`src/rtl/cache_miss_fill_controller_pkg.sv`:
```
// Shared definitions for the cache miss fill controller.
// - fill_state_t : fill sequence states, IDLE through DONE
// - clog2        : constant ceiling-log2 used to derive the address widths
//                  BW_CACHE_CAPACITY and BW_OFFSET from the block parameters
package cache_miss_fill_controller_pkg;

  typedef enum logic [2:0] {
    IDLE        = 3'd0,
    POLICY_REQ  = 3'd1,
    POLICY_WAIT = 3'd2,
    FILL        = 3'd3,
    TAG_WR      = 3'd4,
    DONE        = 3'd5
  } fill_state_t;

  localparam int DEF_CACHE_BLOCK_CAPACITY = 16;
  localparam int DEF_BLOCK_WORDS          = 4;
  localparam int DEF_BW_TAG               = 24;
  localparam int DEF_BW_WORD              = 32;

  function automatic int clog2(input int value);
    int result;
    int v;
    result = 0;
    v      = value - 1;
    while (v > 0) begin
      result = result + 1;
      v      = v >> 1;
    end
    return result;
  endfunction

endpackage

```
`src/rtl/cache_miss_fill_controller.sv`:
```
// Cache miss fill controller: initiator side of the replacement-policy
// handshake. A miss pulses the policy controller, captures the victim block,
// reads BLOCK_WORDS words from the next memory level into the data array at
// the victim block, then writes the {valid, tag} entry and pulses fill_done_o.
// Ports:
//   clock_i, resetn_i          clock (rising edge), async active-low reset
//   miss_i, miss_tag_i         fill request and tag of the missed block
//   busy_o, fill_done_o        busy from accept to done, completion pulse
//   policy_req_o               one-cycle pulse to the policy controller
//   policy_done_i/addr_i       policy response (done is sticky) and victim
//   mem_req_o, mem_addr_o      block read request and word address {tag, 0}
//   mem_valid_i, mem_data_i    returned memory words
//   cache_we_o/addr_o/data_o   data array write port {victim, offset}
//   tag_we_o/addr_o/data_o     tag array write port, data {1'b1, tag}
// All outputs are registered.
module cache_miss_fill_controller
  import cache_miss_fill_controller_pkg::*;
#(
  parameter int CACHE_BLOCK_CAPACITY = DEF_CACHE_BLOCK_CAPACITY,
  parameter int BLOCK_WORDS          = DEF_BLOCK_WORDS,
  parameter int BW_TAG               = DEF_BW_TAG,
  parameter int BW_WORD              = DEF_BW_WORD,
  localparam int BW_CACHE_CAPACITY   = clog2(CACHE_BLOCK_CAPACITY),
  localparam int BW_OFFSET           = clog2(BLOCK_WORDS)
) (
  input  logic                                 clock_i,
  input  logic                                 resetn_i,
  input  logic                                 miss_i,
  input  logic [BW_TAG-1:0]                    miss_tag_i,
  output logic                                 busy_o,
  output logic                                 fill_done_o,
  output logic                                 policy_req_o,
  input  logic                                 policy_done_i,
  input  logic [BW_CACHE_CAPACITY-1:0]         policy_addr_i,
  output logic                                 mem_req_o,
  output logic [BW_TAG+BW_OFFSET-1:0]          mem_addr_o,
  input  logic                                 mem_valid_i,
  input  logic [BW_WORD-1:0]                   mem_data_i,
  output logic                                 cache_we_o,
  output logic [BW_CACHE_CAPACITY+BW_OFFSET-1:0] cache_addr_o,
  output logic [BW_WORD-1:0]                   cache_data_o,
  output logic                                 tag_we_o,
  output logic [BW_CACHE_CAPACITY-1:0]         tag_addr_o,
  output logic [BW_TAG:0]                      tag_data_o
);

  localparam logic [BW_OFFSET-1:0] LAST_WORD = BW_OFFSET'(BLOCK_WORDS - 1);

  fill_state_t                  state;
  fill_state_t                  state_next;
  logic [BW_TAG-1:0]            tag_q;
  logic [BW_CACHE_CAPACITY-1:0] victim_q;
  logic [BW_OFFSET-1:0]         word_cnt;
  logic                         word_accept;
  logic                         last_word;
  logic                         victim_take;

  assign word_accept = (state == FILL) && mem_valid_i;
  assign last_word   = word_accept && (word_cnt == LAST_WORD);
  // policy_done_i is sticky, so it is only trusted after the request cycle.
  assign victim_take = (state == POLICY_WAIT) && policy_done_i;

  always_comb begin
    state_next = state;
    unique case (state)
      IDLE:        if (miss_i) state_next = POLICY_REQ;
      POLICY_REQ:  state_next = POLICY_WAIT;
      POLICY_WAIT: if (policy_done_i) state_next = FILL;
      FILL:        if (last_word) state_next = TAG_WR;
      TAG_WR:      state_next = DONE;
      DONE:        state_next = IDLE;
      default:     state_next = IDLE;
    endcase
  end

  // Sequence state, captured miss tag, victim and word offset
  always_ff @(posedge clock_i or negedge resetn_i) begin
    if (!resetn_i) begin
      state    <= IDLE;
      tag_q    <= '0;
      victim_q <= '0;
      word_cnt <= '0;
    end else begin
      state <= state_next;
      if ((state == IDLE) && miss_i) tag_q <= miss_tag_i;
      if (victim_take) victim_q <= policy_addr_i;
      // Wraps to 0 on the last word, ready for the next fill.
      if (word_accept) word_cnt <= word_cnt + BW_OFFSET'(1);
    end
  end

  // Registered outputs
  always_ff @(posedge clock_i or negedge resetn_i) begin
    if (!resetn_i) begin
      busy_o       <= 1'b0;
      fill_done_o  <= 1'b0;
      policy_req_o <= 1'b0;
      mem_req_o    <= 1'b0;
      mem_addr_o   <= '0;
      cache_we_o   <= 1'b0;
      cache_addr_o <= '0;
      cache_data_o <= '0;
      tag_we_o     <= 1'b0;
      tag_addr_o   <= '0;
      tag_data_o   <= '0;
    end else begin
      busy_o       <= (state_next != IDLE);
      fill_done_o  <= (state == TAG_WR);
      policy_req_o <= (state == IDLE) && miss_i;
      // Held across the whole fill; drops on the edge taking the last word.
      mem_req_o    <= (state_next == FILL);
      cache_we_o   <= word_accept;
      tag_we_o     <= last_word;
      if (victim_take) mem_addr_o <= {tag_q, {BW_OFFSET{1'b0}}};
      if (word_accept) begin
        cache_addr_o <= {victim_q, word_cnt};
        cache_data_o <= mem_data_i;
      end
      if (last_word) begin
        tag_addr_o <= victim_q;
        tag_data_o <= {1'b1, tag_q};
      end
    end
  end

endmodule

```
`config.mk`:
```
export PLATFORM = ihp-sg13g2
export DESIGN_NAME = cache_miss_fill_controller
export DESIGN_NICKNAME = d
export VERILOG_FILES = /design/src/rtl/cache_miss_fill_controller_pkg.sv /design/src/rtl/cache_miss_fill_controller.sv
export SDC_FILE = /design/constraint.sdc
export NUM_CORES = 1
export LEC_CHECK = 0
export ABC_AREA = 1
export BUFFER_PORTS_ARGS = -buffer_cell sg13g2_buf_2
export CAP_MARGIN = 40
export CORE_ASPECT_RATIO = 0.6
export CORE_UTILIZATION = 48
export DETAILED_ROUTE_END_ITERATION = 10
export PLACE_DENSITY = 0.77
export SLEW_MARGIN = 20
export SYNTH_ARGS = -nofsm -noshare
export SYNTH_HDL_FRONTEND = slang
export SYNTH_SLANG_ARGS = --single-unit
```
`constraint.sdc`:
```
create_clock -name clock_i -period 1.25 [get_ports clock_i]
set_input_delay 0.375 -clock clock_i [delete_from_list [all_inputs] [get_ports clock_i]]
set_output_delay 0.375 -clock clock_i [all_outputs]
set_load 0.05 [all_outputs]
```
# After elaboration in Yosys (flattened, before gate mapping)
# Index checks and enable logic that the tools add are counted.
[op_classes]
addsub = 1
eq_ne = 6
n_mux = 4
n_reduce_logical = 6
[op_table]
columns = ["op", "n"]
rows = [
  ["3-bit one-hot mux with 5 select lines", 1],
  ["3-bit by 2-bit == test with 1-bit output, second input constant", 3],
  ["3-bit 2-to-1 mux", 3],
  ["1-bit logical AND", 4],
  ["3-bit by 1-bit == test with 1-bit output, second input constant", 1],
  ["3-bit == test, second input constant", 1],
  ["3-bit logical NOT", 1],
  ["3-bit nonzero test", 1],
  ["2-bit by 1-bit adder with 2-bit output, second input constant", 1],
  ["2-bit == test, second input constant", 1],
]
[totals]
ff_bits = 130
input_bits = 65

# Depth between registers and ports, before layout
# Gate-level depths: netlist of run 1.
[logic_depth]
depth_word = 6
depth_mapped = 8

# Least setup slack after synthesis of run 1
# No wires, ideal clock.
[synth_path]
kind = "input to register"
start = "input port policy_done_i"
end = "register mem_addr_o[10]"
arrival_ns = 0.885
t_required_ns = 1.120
setup_slack_ns = 0.234
path_stages = 7
cell_sequence = "nand2_1 -> inv_1 -> nand2_1 -> buf_1 -> buf_1 -> nand2_1 -> o21ai_1"
[synth_via]
elab_chain_cells = 1
[synth_rtl]
columns = ["item", "line_no", "rtl"]
rows = [
  ["start, declared", "cache_miss_fill_controller.sv:33", "input logic policy_done_i,"],
  ["1-bit logical AND", "cache_miss_fill_controller.sv:61", "assign victim_take = (state == POLICY_WAIT) && policy_done_i;"],
  ["end signal, assigned", "cache_miss_fill_controller.sv:114", "if (victim_take) mem_addr_o <= {tag_q, {BW_OFFSET{1'b0}}};"],
  ["end, declared", "cache_miss_fill_controller.sv:36", "output logic [BW_TAG+BW_OFFSET-1:0] mem_addr_o,"],
]
# No other way between the ends.
# A chain may end at the register's enable or synchronous reset.

# Worst setup path after layout of run 1
[layout_path]
start = "register state[2]"
end = "register cache_data_o[23]"
[layout_via]
elab_chain_cells = 2
[layout_rtl]
columns = ["item", "line_no", "rtl"]
rows = [
  ["start, declared", "cache_miss_fill_controller.sv:49", "fill_state_t state;"],
  ["start signal, assigned", "cache_miss_fill_controller.sv:84", "state <= state_next;"],
  ["3-bit by 2-bit == test with 1-bit output", "cache_miss_fill_controller.sv:58", "assign word_accept = (state == FILL) && mem_valid_i;"],
  ["1-bit logical AND", "cache_miss_fill_controller.sv:58", ""],
  ["end signal, assigned", "cache_miss_fill_controller.sv:117", "cache_data_o <= mem_data_i;"],
  ["end, declared", "cache_miss_fill_controller.sv:41", "output logic [BW_WORD-1:0] cache_data_o,"],
]
# No other way between the ends.

==> run summary, run 1 <==
PortBufs = 161
largest net degree at the start of global routing = 17
die footprint = 30200 um2
Tap Cells = 0
Least-Margin Pin Slew = 0.223 ns
insertion delay to the later sink of the worst-skew pair = 0.36 ns
Iter 0 DRT Violations = 204
Final Max Tran Viols = 0
Pre-antenna DRT Iters = 4
Data required, critical path = 1.48 ns
FF+latch count, synth = 130
Worst setup SP type = flop
Syn. warnings = 1
most frequent cells in the layout = buf_2 (177), dfrbpq_1 (130), nand2_1 (91)
XOR/XNOR Fraction of Synth Area = 0.159%
CTS tree = done
wl on Metal2 = 11.6 mm
synth top area cells = dfrbpq_1 (70%), o21ai_1 (8.5%), nand2_1 (7.2%), inv_1 (4.3%), a21oi_1 (3.5%)
DR WL/cell = 26.7 um
max cap viols = 0
Max clock buf depth = 3
post-synth top area share = 69.8%
first-pass GRT wire length = 30.8 mm
row count = 27
post-synthesis simple-gate area fraction = 11.0%
share of cells above drive strength 1 = 32.0%
DP Cell Count = 704
GPL Wtd Cong = 0.485
Post-Place Cell Area = 11100 um2
max-fanout violation count = 1
reg2reg start = state[2]
worst setup path start = state[2]
Top Layer Used = Metal4
routed vias = 4213
minimum clock period = 1.15 ns
clk sinks = 130
R2R cell count = 8
vias in the first global route = 4343
FF-to-FF setup slack = 0.10 ns
core area = 18100 um2
WHS Path Cells = 3
Initial Util = 50.4%
fillers = 804
wire length on Metal3 = 8.16 mm
Total Routed Length = 20.2 mm
Worst IR Drop VDD = 0.0193 V
DP Wirelength = 15.6 mm
DR WL Metal4 = 405 um
fin crit share = 92.0%
hold_buf cts = 0
Die Span Y = 142 um
failing checks = max-fanout violations
Leak = 458 nW
I/O pins = 164
Fin Setup TNS = 0 ns
vias per cell = 5.57
Final setup viols = 0
crit end category = flop
commonest non-fill, non-tap cell in the layout = buf_2
PwrDens = 1580 nW/um2
main combinational cell family by area after synthesis = compound AO/OA/AOI/OAI gates
Hold Fails Final Rpt = 0
Worst EP arrival = 1.37 ns
Critical Path End = cache_data_o[23]
Clock Skews = 0.00558 ns
Cell Count, Final, Fillers Out = 756
Post-route DRC = 0
Global Route Usage Sum = 8.98%
total power draw = 19.9 mW
final antenna-violating net count = 0
outcome = finished, violations left
Seq/Total Area, Yosys = 69.8%
H-tree Lvls = 5
CTS Root Cell = buf_8
Yosys cell types = 15
Syn Area/Cell = 18.6 um2
Nets = 821
Rel. slew slack = 91.1%
CP Class = flop to flop
cts bufs inserted = 49
Max Clock Freq = 870 MHz
antenna cells = 0
Cells after Synth = 491
compound-gate portion of the synthesized area = 12.0%
CTS clk-pin slew, worst paths = 0.02 ns
Die X = 213 um
Hold Crit Class = primary input to flop
RR Endpoint = cache_data_o[23]
Post-Syn Area = 9130 um2
area delta synth->final = 38.5%
area leader, netlist = dfrbpq_1
mux contribution to synthesized area = 0%
Remaining Overflow, GRT = 0
antenna violations before repair = 0
CP max FO = 8
final instance area = 12600 um2
==> metal layers <==
layer,global-route usage [%],vias to the layer above
Metal2,23.8,1959
Metal5,0,-
Metal1,-,2184
Metal3,13.2,70
Metal4,0.120,0
==> final cells by class <==
class / count / area (um2) / share of cell area (%)
Sequential cell: 130 / 6370 / 50.4
Timing Repair Buffer: 242 / 2230 / 17.7
Multi-Input combinational cell: 259 / 2120 / 16.8
Clock buffer: 49 / 1500 / 11.9
Inverter: 72 / 392 / 3.10
Tie cell: 2 / 14.5 / 0.115
Clock inverter: 2 / 10.9 / 0.0861
==> flip-flops by register name (all words and copies together) (netlist names) <==
name,count
tag_we_o,1
cache_we_o,1
mem_req_o,1
tag_data_o,25
tag_addr_o,4
state,3
tag_q,24
word_cnt,2
cache_addr_o,6
mem_addr_o,24
victim_q,4
policy_req_o,1
busy_o,1
fill_done_o,1
cache_data_o,32
==> synthesized netlist by cell type <==
master    number
o21ai_1       86
inv_1         72
nand2_1       91
nor2_1        40
nor3_1         1
nand3_1        3
dfrbpq_1     130
xor2_1         1
tielo          1
nand2b_1       1
buf_1         20
buf_2          6
buf_4          3
a21oi_1       35
nand2_2        1
==> power by group <==
part	switching, mW	internal [mW]
Combinational	4.15	1.63
Sequential	0.587	8.26
Clock	1.50	3.79
==> cells by family (layout without fill, tap and decap cells) <==
kind of cell / after synthesis / in the layout
AO/OA/AOI/OAI: 121 / 121
XOR/XNOR: 1 / 1
buffers and inverters: 101 / 365
flip-flops: 130 / 130
other: 1 / 2
AND/OR/NAND/NOR: 137 / 137
==> metrics by stage <==
step	utilization (%)	hold slack, ns	worst slack [ns]
global placement	61.3	0.276	0.0545
global route	69.8	0.152	-0.000465
floorplan	-	0.266	0.234
finish	69.8	0.181	0.101
CTS	69.7	0.164	0.0302
detailed placement	61.3	0.280	-0.0114
==> worst min-delay path by stage <==
stage | end | start | slack [ns]
3_5_place_dp | tag_data_o[10] | tag_data_o[10] | 0.28
5_1_grt | cache_data_o[8] | mem_data_i[8] | 0.15
2_1_floorplan | word_cnt[0] | word_cnt[0] | 0.27
3_3_place_gp | mem_addr_o[9] | mem_addr_o[9] | 0.28
6_report | cache_data_o[8] | mem_data_i[8] | 0.18
4_1_cts | cache_data_o[8] | mem_data_i[8] | 0.16
==> timing repair <==
| action | 4_1_cts | 5_1_grt |
|---|---|---|
| gates cloned | 0 | 0 |
| gates resized for setup | 0 | 6 |
| setup buffers | 1 | 0 |
| setup endpoints to repair | 1 | 26 |
| pin swaps | 0 | 1 |
==> worst max-delay path, stage by stage, from the launching register on <==
cell	delay (ns)
dfrbpq_1	0.21
inv_1	0.07
nand3_1	0.14
nor2_2	0.11
buf_4	0.14
buf_8	0.09
buf_1	0.13
nand2_1	0.08
o21ai_1	0.05
(Power assumes the default switching activity.)
==> run 2, diff against run 1 <==
--- a/config.mk
+++ b/config.mk
@@ -10,6 +10,7 @@
 export CAP_MARGIN = 40
 export CORE_ASPECT_RATIO = 0.6
 export CORE_UTILIZATION = 48
+export CTS_BUF_LIST = sg13g2_buf_2 sg13g2_buf_4 sg13g2_buf_8
 export DETAILED_ROUTE_END_ITERATION = 10
 export PLACE_DENSITY = 0.77
 export SLEW_MARGIN = 20
==> run summary, run 2 (synthesis gave the netlist of run 1 again) <==
CP max FO = 8 (unchanged)
fillers = 843 (was 804)
Max Clock Freq = 890 MHz (was 870 MHz)
share of cells above drive strength 1 = 31.9% (was 32.0%)
Clock Skews = 0.00763 ns (was 0.00558 ns)
final worst slack = 0.126 ns (was 0.101 ns)
PortBufs = 161 (unchanged)
Hold Fails Final Rpt = 0 (unchanged)
number of flip-flops in the largest register = 32 (unchanged)
CTS clk-pin slew, worst paths = 0.03 ns (was 0.02 ns)
hold_buf cts = 0 (unchanged)
worst hold slack = 0.246 ns (was 0.181 ns)
WHS Path Cells = 3 (unchanged)
Pre-antenna DRT Iters = 4 (unchanged)
crit end category = flop (unchanged)
H-tree Lvls = 5 (unchanged)
cts bufs inserted = 49 (unchanged)
DP Wirelength = 15.6 mm (unchanged)
Die Span Y = 142 um (unchanged)
clk sinks = 130 (unchanged)
Global Route Usage Sum = 8.76% (was 8.98%)
slowest cell on the critical path = dfrbpq_1 (unchanged)
CP Cell Sequence = inv_1, nand3_1, nor2_2, buf_4, buf_2, buf_1, nor2_1, a21oi_1 (was inv_1, nand3_1, nor2_2, buf_4, buf_8, buf_1, nand2_1, o21ai_1)
Tap Cells = 0 (unchanged)
Leak = 466 nW (was 458 nW)
CP Class = flop to flop (unchanged)
I/O pins = 164 (unchanged)
critical path depth = 8 (unchanged)
dpl ws = -0.0114 ns (unchanged)
DR WL/cell = 26.1 um (was 26.7 um)
Remaining Overflow, GRT = 0 (unchanged)
area delta synth->final = 34.6% (was 38.5%)
Nets = 821 (unchanged)
CTS Root Cell = buf_8 (unchanged)
largest net degree at the start of global routing = 17 (unchanged)
Worst EP arrival = 1.29 ns (was 1.37 ns)
final antenna-violating net count = 0 (unchanged)
CTS tree = done (unchanged)
CP top delay family = buffers and inverters (unchanged)
R2R cell count = 8 (unchanged)
Die X = 213 um (unchanged)
insertion delay to the later sink of the worst-skew pair = 0.30 ns (was 0.36 ns)
Top reg by flops = cache_data_o (unchanged)
minimum clock period = 1.12 ns (was 1.15 ns)
vias in the first global route = 4310 (was 4343)
die footprint = 30200 um2 (unchanged)
Regs by FF count = cache_data_o: 32 flops, tag_data_o: 25 flops (unchanged)
Total Routed Length = 19.8 mm (was 20.2 mm)
GPL Wtd Cong = 0.485 (unchanged)
commonest non-fill, non-tap cell in the layout = buf_2 (unchanged)
routed vias = 4163 (was 4213)
max-fanout violation count = 1 (unchanged)
Post-route DRC = 0 (unchanged)
antenna violations before repair = 0 (unchanged)
antenna cells = 0 (unchanged)
Least-Margin Pin Slew = 0.223 ns (about the same)
most frequent cells in the layout = buf_2 (177), dfrbpq_1 (130), nand2_1 (91) (unchanged)
row count = 27 (unchanged)
Worst IR Drop VDD = 0.0232 V (was 0.0193 V)
critical path's largest stage delay = 0.21 ns (about the same)
Rel. slew slack = 91.1% (about the same)
failing checks = max-fanout violations (unchanged)
outcome = finished, violations left (unchanged)
Iter 0 DRT Violations = 233 (was 204)
core area = 18100 um2 (unchanged)
Worst setup SP type = flop (unchanged)
total power draw = 18.8 mW (was 19.9 mW)
PwrDens = 1530 nW/um2 (was 1580 nW/um2)
Data required, critical path = 1.41 ns (was 1.48 ns)
Max clock buf depth = 3 (unchanged)
fin crit share = 89.9% (was 92.0%)
CP Buf/Inv Count = 4 (unchanged)
Final Max Tran Viols = 0 (unchanged)
vias per cell = 5.51 (was 5.57)
first-pass GRT wire length = 30.2 mm (was 30.8 mm)
max cap viols = 0 (unchanged)
Hold Crit Class = primary input to flop (unchanged)
Final setup viols = 0 (unchanged)
Initial Util = 50.4% (unchanged)
[run 2: cell types whose count changed in the layout (fill, tap and decap cells not counted)]
cell / delta
buf_16: -16
buf_4: -1
buf_1: +1
buf_8: +16
[run 2: area by class of cell]
class | instances | area (um2) | share of cell area, %
Sequential cell | 130 | 6370 | 51.8
Timing Repair Buffer | 242 | 2230 | 18.1
Multi-Input combinational cell | 259 | 2120 | 17.3
Clock buffer | 49 | 1160 | 9.40
Inverter | 72 | 392 | 3.19
Tie cell | 2 | 14.5 | 0.118
Clock inverter | 2 | 10.9 | 0.0886
[run 2: stage by stage]
step | util [%] | TNS [ns] | instances | area, um2
after floorplan | - | 0 | 492 | 9140
after global placement | 61.3 | 0 | 704 | 11100
after detailed placement | 61.3 | -0.0241 | 704 | 11100
after CTS | 67.7 | 0 | 755 | 12300
after global routing | 67.8 | -0.00285 | 756 | 12300
final | 67.8 | 0 | 756 | 12300
[run 2: worst reg2reg max path, stage by stage, from the launching register on]
cell      delay, ns
dfrbpq_1       0.21
inv_1          0.07
nand3_1        0.13
nor2_2         0.11
buf_4          0.14
buf_2          0.11
buf_1          0.12
nor2_1         0.05
a21oi_1        0.07
[run 2: worst paths after layout]
path                                 from               end  slack [ns]
max                              state[2]   cache_addr_o[2]        0.13
min                         mem_data_i[8]   cache_data_o[8]        0.25
max reg2reg                      state[2]   cache_addr_o[2]        0.13
min reg2reg                tag_data_o[24]    tag_data_o[24]        0.28
max in group asynchronous        resetn_i  cache_data_o[13]        0.50
min in group asynchronous        resetn_i    mem_addr_o[20]        0.36
[run 2: power breakdown]
part	internal [mW]	switching [mW]
Sequential	8.26	0.582
Clock	2.86	1.34
Combinational	1.63	4.12
Total	12.8	6.05
[run 2: layer usage]
metal	track usage (%)	up-vias	wire length [um]
Metal4	0.0900	0	242
Metal1	-	2187	-
Metal3	12.9	45	8060
Metal2	23.3	1931	11500
Metal5	0	-	0
[run 2: timing repair]
action | 4_1_cts | 5_1_grt
setup buffers | 0 | 1
endpoints found under the setup margin | 0 | 44
gates resized for setup | 0 | 4
endpoints found under the hold margin | 0 | 0
